This run uses the ASAP7 PDK with modified .lib files. The gates' delay, capacitance and power values were changed, so the results differ from those of the original ASAP7. The other PDK files (.lef, .gds, wire RC) are unchanged.

### config.mk
export PLATFORM = asap7
export DESIGN_NAME = universal_ff_reg
export DESIGN_NICKNAME = d
export VERILOG_FILES = /design/src/rtl/universal_ff_reg_pkg.sv /design/src/rtl/universal_ff_reg_next_state.sv /design/src/rtl/universal_ff_reg.sv
export SDC_FILE = /design/constraint.sdc
export NUM_CORES = 1
export LEC_CHECK = 0
export ABC_CLOCK_PERIOD_IN_PS = 204
export BC_NLDM_LIB_FILES = /design/modified/asap7sc7p5t_AO_RVT_FF_nldm_211120.lib /design/modified/asap7sc7p5t_INVBUF_RVT_FF_nldm_220122.lib /design/modified/asap7sc7p5t_OA_RVT_FF_nldm_211120.lib /design/modified/asap7sc7p5t_SIMPLE_RVT_FF_nldm_211120.lib /design/modified/asap7sc7p5t_SEQ_RVT_FF_nldm_220123.lib
export BUFFER_PORTS_ARGS = -buffer_cell BUFx4_ASAP7_75t_R
export CAP_MARGIN = 10
export CORE_ASPECT_RATIO = 1.5
export CORE_MARGIN = 2.5
export CORE_UTILIZATION = 52
export CORNER = BC
export DETAILED_ROUTE_END_ITERATION = 8
export PLACE_DENSITY = 0.82
export REMOVE_ABC_BUFFERS = 1
export SYNTH_ARGS = -nofsm -noshare
export SYNTH_HDL_FRONTEND = slang
export SYNTH_HIERARCHICAL = 1
export SYNTH_MINIMUM_KEEP_SIZE = 0
export SYNTH_SLANG_ARGS = --single-unit
### constraint.sdc
# times in ps, capacitances in fF
create_clock -name clk -period 204 [get_ports clk]
set_input_delay 20.4 -clock clk [delete_from_list [all_inputs] [get_ports clk]]
set_output_delay 20.4 -clock clk [all_outputs]
set_load 10 [all_outputs]
### src/rtl/universal_ff_reg_pkg.sv
// Shared mode encoding for the universal flip-flop register bank.
package uff_pkg;

  typedef logic [1:0] uff_mode_t;

  localparam uff_mode_t MODE_SR = 2'b00;
  localparam uff_mode_t MODE_JK = 2'b01;
  localparam uff_mode_t MODE_D  = 2'b10;
  localparam uff_mode_t MODE_T  = 2'b11;

endpackage

### src/rtl/universal_ff_reg_next_state.sv
// One-bit next-state function for the universal flip-flop (SR/JK/D/T).
module uff_next_state
  import uff_pkg::*;
(
  input  logic      q,
  input  logic      a,
  input  logic      b,
  input  uff_mode_t mode,
  output logic      q_next
);

  always_comb begin
    q_next = q;
    case (mode)
      // S=R=1 is treated as hold so the bit never goes X or oscillates
      MODE_SR: q_next = (a & ~b) ? 1'b1 : ((~a & b) ? 1'b0 : q);
      MODE_JK: q_next = (a & ~q) | (~b & q);
      MODE_D:  q_next = a;
      MODE_T:  q_next = q ^ a;
      default: q_next = q;
    endcase
  end

endmodule

### src/rtl/universal_ff_reg.sv
// WIDTH-bit multi-mode (SR/JK/D/T) flip-flop bank with clock enable and illegal-SR flagging.
// Optional saturating illegal-SR event counter on err_cnt when UFF_ERR_CNT_EN is defined.
module universal_ff_reg
  import uff_pkg::*;
#(
  parameter int               WIDTH     = 8,
  parameter logic [WIDTH-1:0] RESET_VAL = '0,
  parameter int               ERR_CNT_W = 8
) (
  input  logic                 clk,
  input  logic                 rst,
  input  logic                 en,
  input  logic [1:0]           mode,
  input  logic [WIDTH-1:0]     a,
  input  logic [WIDTH-1:0]     b,
  output logic [WIDTH-1:0]     q,
  output logic [WIDTH-1:0]     qbar,
  output logic                 changed,
  output logic                 sr_err
`ifdef UFF_ERR_CNT_EN
  ,
  output logic [ERR_CNT_W-1:0] err_cnt
`endif
);

  logic [WIDTH-1:0] q_next;
  logic             sr_err_now;

`ifdef UFF_ERR_CNT_EN
  function automatic logic [ERR_CNT_W-1:0] sat_inc(input logic [ERR_CNT_W-1:0] cnt);
    return (&cnt) ? cnt : cnt + 1'b1;
  endfunction
`endif

  for (genvar i = 0; i < WIDTH; i++) begin : g_bit
    uff_next_state u_ns (
      .q      (q[i]),
      .a      (a[i]),
      .b      (b[i]),
      .mode   (mode),
      .q_next (q_next[i])
    );
  end

  assign sr_err_now = (mode == MODE_SR) && (|(a & b));
  assign qbar       = ~q;

  // Register stage: all state lives in this one block
  always_ff @(posedge clk or posedge rst) begin
    if (rst) begin
      q       <= RESET_VAL;
      changed <= 1'b0;
      sr_err  <= 1'b0;
`ifdef UFF_ERR_CNT_EN
      err_cnt <= '0;
`endif
    end else if (en) begin
      q       <= q_next;
      changed <= (q_next != q);
      sr_err  <= sr_err_now;
`ifdef UFF_ERR_CNT_EN
      if (sr_err_now) err_cnt <= sat_inc(err_cnt);
`endif
    end else begin
      changed <= 1'b0;
      sr_err  <= 1'b0;
    end
  end

endmodule
### asap7_excerpts/config.mk
# Some lines of asap7/config.mk
# The design's config.mk overrides what is set with ?=.
export DONT_USE_CELLS          = *x1p*_ASAP7* *xp*_ASAP7*
export DONT_USE_CELLS          += SDF* ICG*
export IO_PLACER_H             ?= M4
export IO_PLACER_V             ?= M5
export MIN_ROUTING_LAYER       ?= M2
export MIN_CLK_ROUTING_LAYER   ?= M4
export MAX_ROUTING_LAYER       ?= M7
### asap7_excerpts/tech.lef
# Some lines of asap7/lef/asap7_tech_1x_201209.lef
LAYER M1
  TYPE ROUTING ;
  DIRECTION VERTICAL ;
  PITCH 0.036 ;
  WIDTH 0.018 ;
END M1
LAYER M2
  TYPE ROUTING ;
  DIRECTION HORIZONTAL ;
  WIDTH 0.018 ;
  PITCH 0.045 0.036 ;
END M2
LAYER M3
  TYPE ROUTING ;
  DIRECTION VERTICAL ;
  PITCH 0.036 ;
  WIDTH 0.018 ;
END M3
LAYER M4
  TYPE ROUTING ;
  DIRECTION HORIZONTAL ;
  PITCH 0.048 ;
  WIDTH 0.024 ;
END M4
LAYER M5
  TYPE ROUTING ;
  DIRECTION VERTICAL ;
  PITCH 0.048 ;
  WIDTH 0.024 ;
END M5
LAYER M6
  TYPE ROUTING ;
  DIRECTION HORIZONTAL ;
  PITCH 0.064 ;
  WIDTH 0.032 ;
END M6
LAYER M7
  TYPE ROUTING ;
  DIRECTION VERTICAL ;
  PITCH 0.064 ;
  WIDTH 0.032 ;
  TYPE ROUTING ;
  DIRECTION VERTICAL ;
END M7
# Some lines of asap7/lef/asap7sc7p5t_28_R_1x_220121a.lef
SITE asap7sc7p5t
  CLASS CORE ;
  SIZE 0.054 BY 0.270 ;
END asap7sc7p5t
### asap7_excerpts/setRC.tcl
# Some lines of asap7/setRC.tcl
# Resistance in kohm and capacitance in fF, per um of wire. Final timing uses extracted values instead.
set_layer_rc -layer M2 -resistance 4.62311E-02 -capacitance 1.84542E-01
set_layer_rc -layer M3 -resistance 3.63251E-02 -capacitance 1.53955E-01
set_layer_rc -layer M4 -resistance 2.03083E-02 -capacitance 1.89434E-01
set_layer_rc -layer M5 -resistance 1.93005E-02 -capacitance 1.71593E-01
set_layer_rc -layer M6 -resistance 1.18619E-02 -capacitance 1.76146E-01
set_layer_rc -layer M7 -resistance 1.25311E-02 -capacitance 1.47030E-01
set_wire_rc -signal -resistance 3.23151E-02 -capacitance 1.73323E-01
set_wire_rc -clock -resistance 5.13971E-02 -capacitance 1.44549E-01
### asap7_excerpts/modified/cells.lib
/* Modified .lib (not the original ASAP7 values) */
/* An excerpt, not the whole library; the values are the modified ones that the flow read. Cells:
   for some kinds of gate, the type with the most instances after synthesis of run 1. Some cells of
   the worst setup path after layout of run 1 are included. Some of that path's arcs have their
   delay table, with only the index points near the path's slews and loads. Where several tables fit
   an arc's edges, the slowest sets its delay; tables that set no delay on this path are left out.
   Further tables are examples, with their first few index points only. Units and nominal
   conditions, the same in each file, are given once. Everything else is left out. */
/* /design/modified/asap7sc7p5t_AO_RVT_FF_nldm_211120.lib (modified) */
library (asap7sc7p5t_AO_RVT_FF_nldm_211120) {
  delay_model : table_lookup;
  capacitive_load_unit (1,ff);
  leakage_power_unit : "1pW";
  time_unit : "1ps";
  voltage_unit : "1V";
  nom_voltage : 0.77;
  lu_table_template (delay_template_7x7_x1) {
    variable_1 : input_net_transition;
    variable_2 : total_output_net_capacitance;
  }
  cell (AO21x1_ASAP7_75t_R) {
    area : 0.08748;
    pin (Y) {
      direction : output;
      function : "(A1 * A2) + (B)";
      timing () {
        related_pin : "B";
        timing_sense : positive_unate;
        timing_type : combinational;
        when : "(!A1 * A2)";
        cell_fall (delay_template_7x7_x1) {
          index_1 ("5, 10");
          index_2 ("0.72, 1.44, 2.88");
          values ( \
            "15.5853, 17.8557, 21.7998", \
            "16.7447, 19.0168, 22.9493" \
          );
        }
      }
    }
    pin (A1) {
      direction : input;
      capacitance : 0.79981;
      rise_capacitance : 0.79981;
      fall_capacitance : 0.78896;
    }
    pin (A2) {
      direction : input;
      capacitance : 0.818083;
      rise_capacitance : 0.818083;
      fall_capacitance : 0.817861;
    }
    pin (B) {
      direction : input;
      capacitance : 0.818457;
      rise_capacitance : 0.808595;
      fall_capacitance : 0.818457;
    }
  }
  cell (AO221x2_ASAP7_75t_R) {
    area : 0.16038;
    leakage_power () {
      value : 67.2875;
    }
    pin (Y) {
      direction : output;
      function : "(A1 * A2) + (B1 * B2) + (C)";
    }
    pin (A1) {
      direction : input;
      capacitance : 0.675888;
      rise_capacitance : 0.666537;
      fall_capacitance : 0.675888;
    }
    pin (A2) {
      direction : input;
      capacitance : 0.631363;
      rise_capacitance : 0.62866;
      fall_capacitance : 0.631363;
    }
    pin (B1) {
      direction : input;
      capacitance : 0.736111;
      rise_capacitance : 0.735998;
      fall_capacitance : 0.736111;
    }
    pin (B2) {
      direction : input;
      capacitance : 0.692899;
      rise_capacitance : 0.692899;
      fall_capacitance : 0.686849;
    }
    pin (C) {
      direction : input;
      capacitance : 0.688857;
      rise_capacitance : 0.679446;
      fall_capacitance : 0.688857;
    }
  }
}
/* /design/modified/asap7sc7p5t_INVBUF_RVT_FF_nldm_220122.lib (modified) */
library (asap7sc7p5t_INVBUF_RVT_FF_nldm_211120) {
  lu_table_template (delay_template_7x7_x1) {
    variable_1 : input_net_transition;
    variable_2 : total_output_net_capacitance;
  }
  power_lut_template (power_template_7x7_x1) {
    variable_1 : input_transition_time;
    variable_2 : total_output_net_capacitance;
  }
  cell (BUFx12f_ASAP7_75t_R) {
    area : 0.26244;
    leakage_power () {
      value : 219.181;
    }
    pin (Y) {
      direction : output;
      function : "A";
      timing () {
        related_pin : "A";
        timing_sense : positive_unate;
        timing_type : combinational;
        cell_rise (delay_template_7x7_x1) {
          index_1 ("5, 10");
          index_2 ("5.76, 11.52");
          values ( \
            "13.888, 16.0821", \
            "15.6823, 17.8716" \
          );
        }
      }
    }
    pin (A) {
      direction : input;
      capacitance : 3.48635;
      rise_capacitance : 3.48635;
      fall_capacitance : 3.47986;
    }
  }
  cell (INVx1_ASAP7_75t_R) {
    area : 0.04374;
    leakage_power () {
      value : 20.222;
    }
    pin (Y) {
      direction : output;
      function : "!A";
      timing () {
        related_pin : "A";
        timing_sense : negative_unate;
        timing_type : combinational;
        cell_fall (delay_template_7x7_x1) {
          index_1 ("10, 20, 40");
          index_2 ("2.88, 5.76, 11.52");
          values ( \
            "12.8478, 20.3113, 35.3189", \
            "16.2256, 24.0116, 38.912", \
            "21.1246, 30.7924, 46.2248" \
          );
        }
      }
      internal_power () {
        related_pin : "A";
        rise_power (power_template_7x7_x1) {
          index_1 ("5, 10");
          index_2 ("0.72, 1.44, 2.88");
          values ( \
            "0.135819, 0.139881, 0.143214", \
            "0.130771, 0.133215, 0.13569" \
          );
        }
      }
    }
    pin (A) {
      direction : input;
      capacitance : 0.731576;
      rise_capacitance : 0.731535;
      fall_capacitance : 0.731576;
    }
  }
}
/* /design/modified/asap7sc7p5t_OA_RVT_FF_nldm_211120.lib (modified) */
library (asap7sc7p5t_OA_RVT_FF_nldm_211120) {
  lu_table_template (delay_template_7x7_x1) {
    variable_1 : input_net_transition;
    variable_2 : total_output_net_capacitance;
  }
  cell (OA211x2_ASAP7_75t_R) {
    area : 0.11664;
    leakage_power () {
      value : 81.3038;
    }
    pin (Y) {
      direction : output;
      function : "(A1 * B * C) + (A2 * B * C)";
    }
    pin (A1) {
      direction : input;
      capacitance : 0.708927;
      rise_capacitance : 0.702997;
      fall_capacitance : 0.708927;
    }
    pin (A2) {
      direction : input;
      capacitance : 0.747249;
      rise_capacitance : 0.746788;
      fall_capacitance : 0.747249;
    }
    pin (B) {
      direction : input;
      capacitance : 0.572492;
      rise_capacitance : 0.572492;
      fall_capacitance : 0.563681;
    }
    pin (C) {
      direction : input;
      capacitance : 0.585912;
      rise_capacitance : 0.585912;
      fall_capacitance : 0.575276;
    }
  }
  cell (OA21x2_ASAP7_75t_R) {
    area : 0.10206;
    pin (Y) {
      direction : output;
      function : "(A1 * B) + (A2 * B)";
      timing () {
        related_pin : "A2";
        timing_sense : positive_unate;
        timing_type : combinational;
        cell_fall (delay_template_7x7_x1) {
          index_1 ("5, 10, 20");
          index_2 ("1.44, 2.88, 5.76");
          values ( \
            "18.9177, 21.7009, 26.3193", \
            "20.4824, 23.2085, 27.8228", \
            "23.8423, 26.5816, 31.1854" \
          );
        }
      }
    }
    pin (A1) {
      direction : input;
      capacitance : 0.810048;
      rise_capacitance : 0.799257;
      fall_capacitance : 0.810048;
    }
    pin (A2) {
      direction : input;
      capacitance : 0.849522;
      rise_capacitance : 0.849522;
      fall_capacitance : 0.849432;
    }
    pin (B) {
      direction : input;
      capacitance : 0.833581;
      rise_capacitance : 0.833581;
      fall_capacitance : 0.82432;
    }
  }
}
/* /design/modified/asap7sc7p5t_SIMPLE_RVT_FF_nldm_211120.lib (modified) */
library (asap7sc7p5t_SIMPLE_RVT_FF_nldm_250407) {
  lu_table_template (delay_template_7x7) {
    variable_1 : input_net_transition;
    variable_2 : total_output_net_capacitance;
  }
  power_lut_template (power_template_7x7) {
    variable_1 : input_transition_time;
    variable_2 : total_output_net_capacitance;
  }
  cell (AND3x1_ASAP7_75t_R) {
    area : 0.08748;
    cell_leakage_power : 31.5963;
    leakage_power () {
      value : 31.5963;
    }
    pin (Y) {
      direction : output;
      function : "(A * B * C)";
      timing () {
        related_pin : "A";
        timing_sense : positive_unate;
        timing_type : combinational;
        cell_fall (delay_template_7x7) {
          index_1 ("20, 40");
          index_2 ("0.72, 1.44");
          values ( \
            "12.7063, 14.4736", \
            "15.6086, 17.4458" \
          );
        }
      }
    }
    pin (A) {
      direction : input;
      capacitance : 0.646789;
      rise_capacitance : 0.645898;
      fall_capacitance : 0.646789;
    }
    pin (B) {
      direction : input;
      capacitance : 0.606323;
      rise_capacitance : 0.606323;
      fall_capacitance : 0.595263;
    }
    pin (C) {
      direction : input;
      capacitance : 0.638963;
      rise_capacitance : 0.638963;
      fall_capacitance : 0.627143;
    }
  }
  cell (NAND2x1_ASAP7_75t_R) {
    area : 0.08748;
    cell_leakage_power : 33.5905;
    leakage_power () {
      value : 33.5905;
    }
    pin (Y) {
      direction : output;
      function : "(!A) + (!B)";
      timing () {
        related_pin : "A";
        timing_sense : negative_unate;
        timing_type : combinational;
        cell_rise (delay_template_7x7) {
          index_1 ("5, 10, 20");
          index_2 ("0.72, 1.44");
          values ( \
            "6.9019, 8.68391", \
            "8.36064, 10.1533", \
            "10.9419, 13.0749" \
          );
        }
      }
    }
    pin (A) {
      direction : input;
      capacitance : 1.41346;
      rise_capacitance : 1.41346;
      fall_capacitance : 1.36936;
    }
    pin (B) {
      direction : input;
      capacitance : 1.41552;
      rise_capacitance : 1.41341;
      fall_capacitance : 1.41552;
    }
  }
  cell (NOR2x1_ASAP7_75t_R) {
    area : 0.08748;
    cell_leakage_power : 24.7714;
    leakage_power () {
      value : 24.7714;
    }
    pin (Y) {
      direction : output;
      function : "(!A * !B)";
      timing () {
        related_pin : "A";
        timing_sense : negative_unate;
        timing_type : combinational;
        cell_rise (delay_template_7x7) {
          index_1 ("5, 10, 20");
          index_2 ("0.72, 1.44, 2.88");
          values ( \
            "7.20765, 9.21438, 13.1393", \
            "8.5023, 10.5731, 14.5176", \
            "10.1702, 12.6392, 17.0222" \
          );
        }
      }
    }
    pin (A) {
      direction : input;
      capacitance : 1.07855;
      rise_capacitance : 1.04222;
      fall_capacitance : 1.07855;
    }
    pin (B) {
      direction : input;
      capacitance : 1.09315;
      rise_capacitance : 1.09315;
      fall_capacitance : 1.09121;
    }
  }
  cell (OR4x1_ASAP7_75t_R) {
    area : 0.10206;
    cell_leakage_power : 34.828;
    leakage_power () {
      value : 34.828;
    }
    pin (Y) {
      direction : output;
      function : "(A) + (B) + (C) + (D)";
      timing () {
        related_pin : "A";
        timing_sense : positive_unate;
        timing_type : combinational;
        cell_fall (delay_template_7x7) {
          index_1 ("5, 10, 20");
          index_2 ("0.72, 1.44, 2.88");
          values ( \
            "23.0018, 26.0492, 31.041", \
            "24.114, 27.1656, 32.1462", \
            "26.981, 30.0177, 34.9933" \
          );
        }
      }
    }
    pin (A) {
      direction : input;
      capacitance : 0.952549;
      rise_capacitance : 0.952549;
      fall_capacitance : 0.950301;
    }
    pin (B) {
      direction : input;
      capacitance : 0.889785;
      rise_capacitance : 0.873109;
      fall_capacitance : 0.889785;
    }
    pin (C) {
      direction : input;
      capacitance : 0.887884;
      rise_capacitance : 0.869516;
      fall_capacitance : 0.887884;
    }
    pin (D) {
      direction : input;
      capacitance : 0.914142;
      rise_capacitance : 0.894172;
      fall_capacitance : 0.914142;
    }
  }
  cell (TIEHIx1_ASAP7_75t_R) {
    area : 0.04374;
    cell_leakage_power : 0.484314;
    leakage_power () {
      value : 0.484314;
    }
    pin (H) {
      direction : output;
      function : "1";
    }
  }
  cell (XNOR2x1_ASAP7_75t_R) {
    area : 0.17496;
    cell_leakage_power : 63.4104;
    leakage_power () {
      value : 63.4104;
    }
    pin (Y) {
      direction : output;
      function : "(A * B) + (!A * !B)";
      timing () {
        related_pin : "A";
        timing_sense : positive_unate;
        timing_type : combinational;
        when : "B";
        cell_fall (delay_template_7x7) {
          index_1 ("5, 10, 20");
          index_2 ("0.72, 1.44, 2.88");
          values ( \
            "14.8435, 16.6033, 19.8944", \
            "16.5513, 18.3383, 21.6789", \
            "19.4435, 21.3208, 24.7556" \
          );
        }
      }
      internal_power () {
        related_pin : "B";
        rise_power (power_template_7x7) {
          index_1 ("5, 10");
          index_2 ("0.72, 1.44, 2.88");
          values ( \
            "0.738694, 0.741833, 0.744988", \
            "0.72952, 0.733893, 0.737999" \
          );
        }
      }
    }
    pin (A) {
      direction : input;
      capacitance : 1.66441;
      rise_capacitance : 1.62021;
      fall_capacitance : 1.66441;
    }
    pin (B) {
      direction : input;
      capacitance : 1.68225;
      rise_capacitance : 1.6681;
      fall_capacitance : 1.68225;
    }
  }
}
/* /design/modified/asap7sc7p5t_SEQ_RVT_FF_nldm_220123.lib (modified) */
library (asap7sc7p5t_SEQ_RVT_FF_nldm_220123) {
  lu_table_template (delay_template_7x7) {
    variable_1 : input_net_transition;
    variable_2 : total_output_net_capacitance;
  }
  power_lut_template (passive_power_template_7x1) {
    variable_1 : input_transition_time;
  }
  cell (DFFASRHQNx1_ASAP7_75t_R) {
    area : 0.37908;
    leakage_power () {
      value : 70.5483;
    }
    pin (QN) {
      direction : output;
      function : "IQN";
      timing () {
        related_pin : "CLK";
        timing_sense : non_unate;
        timing_type : rising_edge;
        cell_rise (delay_template_7x7) {
          index_1 ("20, 40");
          index_2 ("0.72, 1.44, 2.88");
          values ( \
            "41.1668, 44.7092, 50.5411", \
            "45.1073, 48.6359, 54.4694" \
          );
        }
      }
    }
    pin (CLK) {
      direction : input;
      capacitance : 0.769823;
      rise_capacitance : 0.769823;
      fall_capacitance : 0.769526;
      internal_power () {
        when : "(!D * !RESETN * !SETN * !QN)";
        rise_power (passive_power_template_7x1) {
          index_1 ("5, 10");
          values ( \
            "0.270945, 0.267025" \
          );
        }
      }
    }
    pin (D) {
      direction : input;
      capacitance : 0.953846;
      rise_capacitance : 0.953846;
      fall_capacitance : 0.949382;
    }
    pin (RESETN) {
      direction : input;
      capacitance : 1.22845;
      rise_capacitance : 1.22845;
      fall_capacitance : 1.22446;
    }
    pin (SETN) {
      direction : input;
      capacitance : 1.78162;
      rise_capacitance : 1.77803;
      fall_capacitance : 1.78162;
    }
    ff (IQN,IQNN) {
      clear : "!SETN";
      clocked_on : "CLK";
      next_state : "!D";
      preset : "!RESETN";
    }
  }
}
Results with the modified .lib:
# == The excerpt's cells in the synthesized netlist of run 1 ==
# synth_cell_usage
cell_type,n,area_um2
INVx1,35,1.531
DFFASRHQNx1,10,3.791
OA211x2,9,1.050
OA21x2,9,0.919
XNOR2x1,8,1.400
AO221x2,8,1.283
AND3x1,8,0.700
AO21x1,8,0.700
NAND2x1,8,0.700
BUFx12f,2,0.525
OR4x1,2,0.204
NOR2x1,1,0.087
TIEHIx1,1,0.044
types not in the excerpt (5),28,2.770
total,137,15.703

# == Cell delays on the worst setup path of the routed design of run 1 ==
# With extracted wires. A load is pins plus wire; the timer also models wire resistance, so a delay can differ from the table's value at that load.
# layout_launch
path_type,register -> register
launch_clock_arrival_ps,39.8
# layout_path_arcs
cell_type,arc,edge_in_out,wire_delay_in_ps,in_slew_ps,fanout,load_cap_fF,arc_delay_ps
DFFASRHQNx1,CLK->QN,rise->rise,0.0,25.0,2,1.83,47.2
INVx1,A->Y,rise->fall,0.2,21.0,5,4.20,19.8
AND3x1,A->Y,fall->fall,0.5,28.9,1,0.98,14.6
AO21x1,B->Y,fall->fall,0.1,7.6,1,0.82,16.5
AO221x2,A2->Y,fall->fall,0.1,7.9,2,2.93,30.2
XNOR2x1,A->Y,fall->fall,0.7,15.4,1,1.11,19.1
OR4x1,A->Y,fall->fall,0.1,11.9,1,1.09,26.2
OA21x2,A2->Y,fall->fall,0.1,12.5,1,1.03,20.5
# layout_path_end
t_arrival_ps,235.7
required_ps,241.0
path_slack_ps,5.3

Results with the modified .lib:
==> impl_metrics.toml, run 1 <==
[cells_and_area]
layout.nets = 221
design_area_sq_um = 22.4
syn_to_final_growth_pct = 42.3
n_fill_cell = 158
regArea_sq_um = 3.79
multi_input_area_sq_um = 8.76
diodes = 0
drive_above_1_share_pct = 49.7

[floorplanning]
die_area_sq_um = 111
io_pins = 39
core-area_sq_um = 28.7
die_y_microns = 11.7
die_w_microns = 9.49
initial_core_util_pct = 54.7
fp-row-count = 24

[sta]
finalClockSkew_ps = 2.75
worstMarginPinSlew_ps = 103
rsz0062_at_grt = "false"
setup_viol = 0
period_share_pct = 97.4
fin_ws_ps = 5.29
slew_violations = 0
slew_headroom_pct = 67.7
period_needed_ps = 199
fmaxAchievable_mhz = 5030
hold_viol_final = 0

[routing]
wl_m4_microns = 37
drt_iter0_drc = 55
post-route-drc-count = 0
drt_wl_total_microns = 406
dr_wl_m3_microns = 210
drt_pass1_iterations = 5
routed_via_density = 5.71
wl_m2_microns = 119
vias = 1411
final_antenna_net_count = 0
drt-wirelength-per-cell_microns = 1.64

[synthesis]
synth_xor_area_share_pct = 8.91
yosysTopAreaCell = "DFFASRHQNx1"
synth_top_cell_area_share_pct = 24.1
yosysSeqAreaShare_pct = 24.1
synth_comb_area_leader = "compound AO/OA/AOI/OAI gates"
yosys_warnings = 40
yosys.area_share.adder_pct = 0
synth_area_sq_um = 15.7
yosys.area_share.simple_pct = 10.8
netlist_instances = 137
synth_compound_area_share_pct = 36.1
synth.distinct_cells = 18
ys_seq_elements = 10
synth.avg_cell_area_sq_um = 0.115
synthTopCellsByArea = "DFFASRHQNx1 24%, INVx1 9.7%, XNOR2x1 8.9%"

[grt]
grt_overflow_total = 0
grt-busiest-layer = "M3"
grt_pass1_wl_microns = 641
gr-usage-m2_pct = 7.19
first_global_vias = 1432
globalRouteTotalUtil_pct = 4.41
grt_max_degree = 26
use_m3_pct = 9.53
m4_usage_pct = 2.25

[status]
run_status = "complete, no violations"

[placed_design]
gp_congestion = 0.495
dpl-instance-area_sq_um = 22.0
portBuffers = 38
dp_hpwl_microns = 347
post-place-ws_ps = -1.94

[cts]
cts_buffers = 3
cts_hold_buf = 0
clock-root-buffer = "BUFx2"
path_clk_slew_ps = 25
clock_path_buffers = 2
cts_tree = "built"
cts_setup_buffers = 0
clock-sinks = 10
clk_latency_ps = 40
ctsHtreeMaxLevel = 1

[job]
cap_violations = 0

[critical_path]
required_ps = 241
cp_max_fo = 5
crit_type = "flop to flop"
cp_cell_sequence = "INVx1, AND3x1, AO21x1, AO221x2, XNOR2x1, OR4x1, OA21x2"
cp_top_family = "compound AO/OA/AOI/OAI gates"
cp_num_buf_inv = 1
cp_data_arrival_time_ps = 236
crit_path_top_delay_cell = "DFFASRHQNx1"
critPathCaptureType = "flop"
cpPeakStageDelay_ps = 47
startpoint_type = "flop"

[min_path]
hold_path.class = "input pin to asynchronous set/reset pin"

[power_and_ir_drop]
ir_worst_vdd_mv = 6.12
powerDensity_mw_per_mm2 = 18300
p_leak_nw = 5.95
[routing by layer]
layer | part of all wire (%) | vias up
M5 | 9.6 | 0
M6 | 0 | 0
M3 | 52 | 79
M7 | 0 | -
M2 | 29 | 751
M4 | 9.1 | 25
M1 | - | 556
[final cells by class]
cell class	instances	share of cell area, %
Sequential cell	10	17.0
Timing Repair Buffer	51	22.4
Inverter	51	11.7
Clock buffer	4	1.50
Tap cell	48	6.26
Multi-Input combinational cell	73	39.2
Tie cell	10	1.96
[cells in the mapped netlist (all sizes together)]
cell type and n:
DFFASRHQN 10, AND3 8, AO21 8, OA211 9, AO221 10, BUF 2
NOR2 1, OAI22 8, XNOR2 8, OR4 2, TIEHI 1, OA21 9
NAND2 8, AO22 2, INV 51
[sequential cells by signal, summed over array words and instances (netlist names)]
name,cells
q,8
changed,1
sr_err,1
[logic make-up (layout without fill, tap and decap cells)]
kind of cell,count (synthesis),in the layout
compound gates,46,46
flops,10,10
other cells,1,10
buf+inv,53,106
simple gates,19,19
xor+xnor,8,8
[per-stage QoR]
stage               power (mW)  setup TNS (ps)  util, %  hold WS (ps)  std cells
floorplan                0.261            -502        -          21.6        144
finish                   0.410               0     77.9          9.82        247
CTS                      0.410               0     77.8          10.6        247
detailed placement       0.348           -1.94     76.6          55.6        243
global placement         0.345               0     76.6          55.5        243
global route             0.422               0     77.9          11.2        247
[path summary, 6_finish.rpt]
path	depth (start not counted)	slack, ps	startpoint	end
max reg2reg	7	5	q[1]	changed
max in group asynchronous	2	176	rst	q[3]
min	2	10	rst	q[0]
max	7	5	q[1]	changed
min in group clk	3	19	en	q[7]
min reg2reg	2	65	q[7]	q[7]
[cells in the final DEF, fill, tap and decap left out]
cell	count
BUFx4	38
INVx1	33
BUFx3	13
INVx2	10
DFFASRHQNx1	10
TIEHIx1	10
OA21x2	9
OA211x2	9
NAND2x1	8
XNOR2x1	8
INVx3	8
AND3x1	8
AO21x1	8
OAI22x1	8
AO221x2	8
BUFx2	3
AO22x1	2
AO221x1	2
OR4x1	2
NOR2x1	1
BUFx4f	1
[timing repair]
item                                   CTS  global route
gates resized for setup                  0             2
endpoints found under the hold margin    0             0
setup endpoints to repair                0             1
[power by group]
| part | leakage [nW] | total, mW | internal, mW | switching [mW] |
|---|---|---|---|---|
| combinational | 5.41 | 0.278 | 0.102 | 0.176 |
| sequential | 0.444 | 0.0685 | 0.0611 | 0.00746 |
| clock | 0.0913 | 0.0636 | 0.0243 | 0.0393 |
| total | 5.95 | 0.410 | 0.187 | 0.223 |
[worst reg2reg max path, stage delays in order, from the launching register on]
cell and delay (ps):
DFFASRHQNx1 47, INVx1 20, AND3x1 15, AO21x1 17, AO221x2 30, XNOR2x1 20, OR4x1 26, OA21x2 21
(Power assumes the default switching activity.)
==> run 2: changes to the inputs <==
--- a/config.mk
+++ b/config.mk
@@ -5,16 +5,17 @@
 export SDC_FILE = /design/constraint.sdc
 export NUM_CORES = 1
 export LEC_CHECK = 0
+export ABC_AREA = 1
 export ABC_CLOCK_PERIOD_IN_PS = 204
 export BC_NLDM_LIB_FILES = /design/modified/asap7sc7p5t_AO_RVT_FF_nldm_211120.lib /design/modified/asap7sc7p5t_INVBUF_RVT_FF_nldm_220122.lib /design/modified/asap7sc7p5t_OA_RVT_FF_nldm_211120.lib /design/modified/asap7sc7p5t_SIMPLE_RVT_FF_nldm_211120.lib /design/modified/asap7sc7p5t_SEQ_RVT_FF_nldm_220123.lib
 export BUFFER_PORTS_ARGS = -buffer_cell BUFx4_ASAP7_75t_R
 export CAP_MARGIN = 10
 export CORE_ASPECT_RATIO = 1.5
 export CORE_MARGIN = 2.5
-export CORE_UTILIZATION = 52
+export CORE_UTILIZATION = 54
 export CORNER = BC
 export DETAILED_ROUTE_END_ITERATION = 8
-export PLACE_DENSITY = 0.82
+export PLACE_DENSITY = 0.83
 export REMOVE_ABC_BUFFERS = 1
 export SYNTH_ARGS = -nofsm -noshare
 export SYNTH_HDL_FRONTEND = slang
Results with the modified .lib:
==> run 2 against run 1 <==
Compared with the run above:
- global-route usage is essentially flat
- clock skew shrank 0.70 ps
- final cell count grew 9.3%
- worst setup slack gained 1.3 ps
- die area grew 6.5%
- final area grew 10%
- synthesized area grew 17%
- flip-flop and latch count is the same
- core utilization shrank 0.33 points
- first-iteration DRC count shrank 87%
- count of clock-buffer cells in the layout shrank 1
- critical path type unchanged
==> impl_metrics.toml, run 2 <==
[cts]
cts_tree = "built"
path_clk_slew_ps = 21
cts_resized = 0
clock-sinks = 10
clock-root-buffer = "BUFx2"
cts_buffers = 3
cts_setup_buffers = 0
clk_latency_ps = 38
cts_hold_buf = 0
clock_path_buffers = 2
ctsHtreeMaxLevel = 1

[grt]
grt_overflow_total = 0
globalRouteTotalUtil_pct = 4.42
grt_pass1_wl_microns = 684
first_global_vias = 1493
grt_max_degree = 26

[status]
run_status = "complete, no violations"

[synthesis]
yosys.area_share.adder_pct = 0
ys_seq_elements = 10
synth_top_cell_area_share_pct = 24.8
synthTopCellsByArea = "NAND2x1 25%, DFFASRHQNx1 21%, NOR2x1 15%"
netlist_instances = 164
yosysTopAreaCell = "NAND2x1"
synth_comb_area_leader = "simple AND/OR/NAND/NOR gates"
synth_flop_cell = "DFFASRHQNx1"
synth_compound_area_share_pct = 10.3
synth.distinct_cells = 19
synth_area_sq_um = 18.4
synth.avg_cell_area_sq_um = 0.112
yosys_warnings = 40
post-synth-top-count-cell = "NAND2x1"
synth_xor_area_share_pct = 6.99
yosysSeqAreaShare_pct = 20.7
synthTopCellsByCount = "52 x NAND2x1, 32 x NOR2x1, 11 x INVx1"
yosys.area_share.simple_pct = 54.0
ys_async_sr_fraction_pct = 100

[job]
cap_violations = 0

[power_and_ir_drop]
ir_worst_vdd_mv = 4.74
seqPwrFrac_pct = 16.2
p_leak_nw = 7.01
powerDensity_mw_per_mm2 = 15900
p_total_mw = 0.392
power.switching_mw = 0.230
p_int_mw = 0.162
comb_power_share_pct = 71.2
switching_share_pct = 58.6
p_clk_share_pct = 12.6

[floorplanning]
die_area_sq_um = 118
core-area_sq_um = 31.7
initial_core_util_pct = 57.9
die_w_microns = 9.76
io_pins = 39
die_y_microns = 12.1
fp-row-count = 25

[cells_and_area]
reg.largest.list = "q: 8 flops, changed: 1 flops, sr_err: 1 flops"
design_area_sq_um = 24.6
largest_register_ff_count = 8
final_cells = 270
syn_to_final_growth_pct = 34.0
layout_common_cells = "52 x NAND2x1, 38 x BUFx4, 32 x NOR2x1"
layout_commonest_cell = "NAND2x1"
layout.nets = 243
top_register = "q"
diodes = 0
drive_above_1_share_pct = 35.5

[placed_design]
dp_hpwl_microns = 377
portBuffers = 38
gp_congestion = 0.503
dp.cells = 267
dpl-instance-area_sq_um = 24.4

[min_path]
hold_path.class = "input pin to asynchronous set/reset pin"

[critical_path]
startpoint_type = "flop"
cp_cell_sequence = "INVx1, NOR2x1, NOR2x1, NAND2x1, NAND3x1, XOR2x2, NAND2x1, NOR2x1, AOI21x1"
crit_type = "flop to flop"
cp.depth = 9
cpMostUsedCell = "NOR2x1"
crit_path_top_delay_cell = "DFFASRHQNx1"
cp_top_family = "simple AND/OR/NAND/NOR gates"
endpoint = "changed"
r2r_start = "q[3]"
cpPeakStageDelay_ps = 47
cp_data_arrival_time_ps = 225
required_ps = 231
reg2regPathDepth = 9
critPathCaptureType = "flop"
cp_num_buf_inv = 1
rr_endpoint = "changed"
cp_max_fo = 4
cp-startpoint = "q[3]"
r2r_slack_ps = 7

[routing]
post-route-drc-count = 0
drt_pass1_iterations = 3
routed_via_density = 5.28
vias = 1425
drt-wirelength-per-cell_microns = 1.57
final_antenna_net_count = 0
drt_iter0_drc = 7
drt_wl_total_microns = 424

[sta]
slew_headroom_pct = 67.4
slew_violations = 0
worstMarginPinSlew_ps = 104
period_share_pct = 96.8
setup_viol = 0
rsz0062_at_grt = "false"
finalClockSkew_ps = 2.05
hold_viol_final = 0
fmaxAchievable_mhz = 5070
period_needed_ps = 197
run 2: changes by cell type in the layout (fill, tap and decap cells not counted), sizes merged, moves of 8 or more:
cell / previous run / this run
INV: 51 / 20
OA21: 9 / 0
AND3: 8 / 0
OAI21: 0 / 8
AND2: 0 / 8
OA211: 9 / 0
OAI22: 8 / 0
XNOR2: 8 / 0
NAND2: 8 / 52
NOR2: 1 / 34
XOR2: 0 / 8
NAND3: 0 / 8
AO221: 10 / 0
run 2: per-stage QoR:
step                utilization, %  worst slack (ps)  TNS [ps]  hold WS (ps)
finish                        77.6              6.60         0          12.4
global route                  77.6              1.87         0          11.1
CTS                           77.6              7.31         0          12.4
detailed placement            76.9              1.73         0          56.4
global placement              76.9              6.58         0          55.8
floorplan                        -             -71.2      -312          19.8
run 2: how the worst min path moves through the flow:
stage / from / to / slack (ps) / cells past startpoint
after global placement: rst / q[6] / 56 / 2
after floorplan: en / changed / 20 / 2
final: rst / q[7] / 12 / 2
after detailed placement: rst / q[6] / 56 / 2
after global routing: rst / q[6] / 11 / 2
after CTS: rst / q[6] / 12 / 2
run 2: area by class of cell:
type | count | area, sq um
fillers | 186 | 7.12
well taps | 50 | 1.46
flip-flops and latches | 10 | 3.79
clock buffers | 3 | 0.219
multi-input cells | 131 | 13.1
repair buffers | 46 | 4.58
inverters | 20 | 1.02
tie cells | 10 | 0.437
run 2: cell families after synthesis:
kind of cell | after synthesis
xor+xnor | 8
flops | 10
compound gates | 18
simple gates | 105
other cells | 1
buf+inv | 22
run 2: power groups by stage:
stage | Sequential [mW] | Combinational [mW] | Clock (mW)
2_1_floorplan | 0.102 | 0.164 | 0
3_3_place_gp | 0.0648 | 0.278 | 0
3_5_place_dp | 0.0651 | 0.281 | 0
4_1_cts | 0.0636 | 0.282 | 0.0503
5_1_grt | 0.0643 | 0.289 | 0.0534
6_report | 0.0635 | 0.279 | 0.0494
run 2: layer usage:
layer	GRT usage [%]	wire length, microns	up-vias
M7	0	0	-
M6	0	0	0
M5	1.76	26	0
M4	2.40	41	23
M3	10.0	225	62
M2	7.17	131	738
M1	-	-	602
==> run 3: changes to the inputs <==
--- a/config.mk
+++ b/config.mk
@@ -14,9 +14,11 @@
 export CORE_MARGIN = 2.5
 export CORE_UTILIZATION = 54
 export CORNER = BC
+export CTS_CLUSTER_DIAMETER = 5
 export DETAILED_ROUTE_END_ITERATION = 8
 export PLACE_DENSITY = 0.83
 export REMOVE_ABC_BUFFERS = 1
+export SETUP_SLACK_MARGIN = 40.0
 export SYNTH_ARGS = -nofsm -noshare
 export SYNTH_HDL_FRONTEND = slang
 export SYNTH_HIERARCHICAL = 1
Results with the modified .lib:
==> run 3 against run 2 <==
Compared with the run above:
- critical path depth is 1 lower
- non-clock buffer count rose by 13
- clock power about the same
- count of clock-buffer cells in the layout is the same
- final area increased by 7.8%
- maximum frequency up 6.4%
- clock skew fell by 0.25 ps
- combinational power grew 13%
==> impl_metrics.toml, run 3 (synthesized netlist as in run 2, its figures left out) <==
[status]
run_status = "complete, no violations"

[floorplanning]
die_y_microns = 12.1
io_pins = 39
die_w_microns = 9.76
fp-row-count = 25
core-area_sq_um = 31.7
initial_core_util_pct = 57.9
die_area_sq_um = 118

[grt]
first_global_vias = 1545
grt_overflow_total = 0
grt_max_degree = 26
globalRouteTotalUtil_pct = 4.57
grt_pass1_wl_microns = 709

[cts]
cts_hold_buf = 0
clk_latency_ps = 38
path_clk_slew_ps = 22
ctsHtreeMaxLevel = 1
clock_path_buffers = 2
clock-sinks = 10
cts_tree = "built"
cts_buffers = 3
clock-root-buffer = "BUFx2"

[power_and_ir_drop]
ir_worst_vdd_mv = 4.87
comb_power_share_pct = 73.1
powerDensity_mw_per_mm2 = 16200
p_total_mw = 0.429
switching_share_pct = 56.9
p_leak_nw = 7.76
p_clk_share_pct = 11.5
power.switching_mw = 0.244
seqPwrFrac_pct = 15.3
p_int_mw = 0.185

[critical_path]
cp_num_buf_inv = 2
cp_max_fo = 3
cp_cell_sequence = "INVx2, BUFx3, OAI21x1, NAND3x1, XOR2x2, NAND2x1, NOR2x1, AOI21x1"
r2r_start = "q[3]"
cpPeakStageDelay_ps = 50
cp_data_arrival_time_ps = 213
startpoint_type = "flop"
required_ps = 232
cp-startpoint = "q[3]"
cp_top_family = "flip-flops"
crit_path_top_delay_cell = "DFFASRHQNx1"
crit_type = "flop to flop"
critPathCaptureType = "flop"

[sta]
period_needed_ps = 185
finalSetupTns_ps = 0
hold_viol_final = 0
period_share_pct = 90.9
setup_viol = 0
finalClockSkew_ps = 1.80
worstMarginPinSlew_ps = 105
slew_headroom_pct = 67.1
slew_violations = 0
fmaxAchievable_mhz = 5390
rsz0062_at_grt = "true"

[cells_and_area]
syn_to_final_growth_pct = 44.5
layout.nets = 256
largest_register_ff_count = 8
n_fill_cell = 162
layout_commonest_cell = "NAND2x1"
diodes = 0
drive_above_1_share_pct = 42.5
layout_common_cells = "52 x NAND2x1, 32 x NOR2x1, 28 x BUFx4"
reg.largest.list = "q: 8 flops, changed: 1 flops, sr_err: 1 flops"
top_register = "q"

[placed_design]
dp_hpwl_microns = 377
portBuffers = 38
gp_congestion = 0.503

[min_path]
hold_path.class = "input pin to asynchronous set/reset pin"

[routing]
vias = 1501
final_antenna_net_count = 0
drt-wirelength-per-cell_microns = 1.59
post-route-drc-count = 0
wl_m4_microns = 42
dr_wl_m3_microns = 242
wl_m2_microns = 140
drt_pass1_iterations = 2
drt_iter0_drc = 9
routed_via_density = 5.30
drt_wl_total_microns = 451

[job]
cap_violations = 0
run 3: cell count changes in the layout (fill, tap and decap cells not counted):
cell / previous run / this run
BUFx4: 38 / 28
BUFx6f: 0 / 5
BUFx12f: 0 / 2
INVx1: 11 / 3
BUFx4f: 0 / 6
BUFx3: 8 / 18
INVx2: 8 / 16
run 3: path summary, 6_finish.rpt:
check | to | slack (ps) | cells past startpoint
max | changed | 19 | 8
min | q[6] | 13 | 2
max reg2reg | changed | 19 | 8
min reg2reg | q[4] | 75 | 3
max in group asynchronous | q[1] | 173 | 2
min in group clk | changed | 18 | 3
run 3: through the flow:
stage | hold slack (ps) | cells | setup slack (ps) | cell area, sq um | utilization, %
after global routing | 11.3 | 283 | 12.3 | 26.5 | 83.6
after global placement | 55.8 | 267 | 6.58 | 24.4 | 76.9
after floorplan | 19.8 | 171 | -71.2 | 18.3 | -
after detailed placement | 56.4 | 267 | 1.73 | 24.4 | 76.9
final | 12.6 | 283 | 18.5 | 26.5 | 83.6
after CTS | 12.4 | 279 | 19.3 | 25.6 | 80.7
run 3: cell type report:
type,count,area [sq um],share of cell area [%]
multi-input cells,131,13.1,49.4
clock buffers,3,0.219,0.825
repair buffers,59,6.39,24.1
flip-flops and latches,10,3.79,14.3
well taps,50,1.46,5.50
inverters,20,1.14,4.29
tie cells,10,0.437,1.65
run 3: power by group through the flow:
stage          Sequential (mW)  Clock [mW]  Combinational (mW)
6_report                0.0658      0.0495               0.314
3_3_place_gp            0.0648           0               0.278
2_1_floorplan            0.102           0               0.164
4_1_cts                 0.0658      0.0503               0.298
3_5_place_dp            0.0651           0               0.281
5_1_grt                 0.0665      0.0534               0.325
run 3: worst register-to-register path, delay by kind of cell (launching register included):
| kind | cells | stage delay [ps] |
|---|---|---|
| buffers and inverters | 2 | 38 |
| AND/OR/NAND/NOR | 3 | 39 |
| AO/OA/AOI/OAI | 2 | 22 |
| XOR/XNOR | 1 | 26 |
| flip-flops | 1 | 50 |
run 3: repair_timing:
action,in CTS,in global routing
setup buffers,9,4
setup endpoints to repair,10,17
gates resized for setup,10,18
pin swaps,16,5
run 3: per-layer routing:
layer | vias to the layer above | track usage [%] | part of all wire, %
M1 | 628 | - | -
M2 | 778 | 7.40 | 31
M3 | 72 | 10.5 | 54
M4 | 23 | 2.40 | 9.3
M5 | 0 | 1.76 | 5.5
M6 | 0 | 0 | 0
M7 | - | 0 | 0
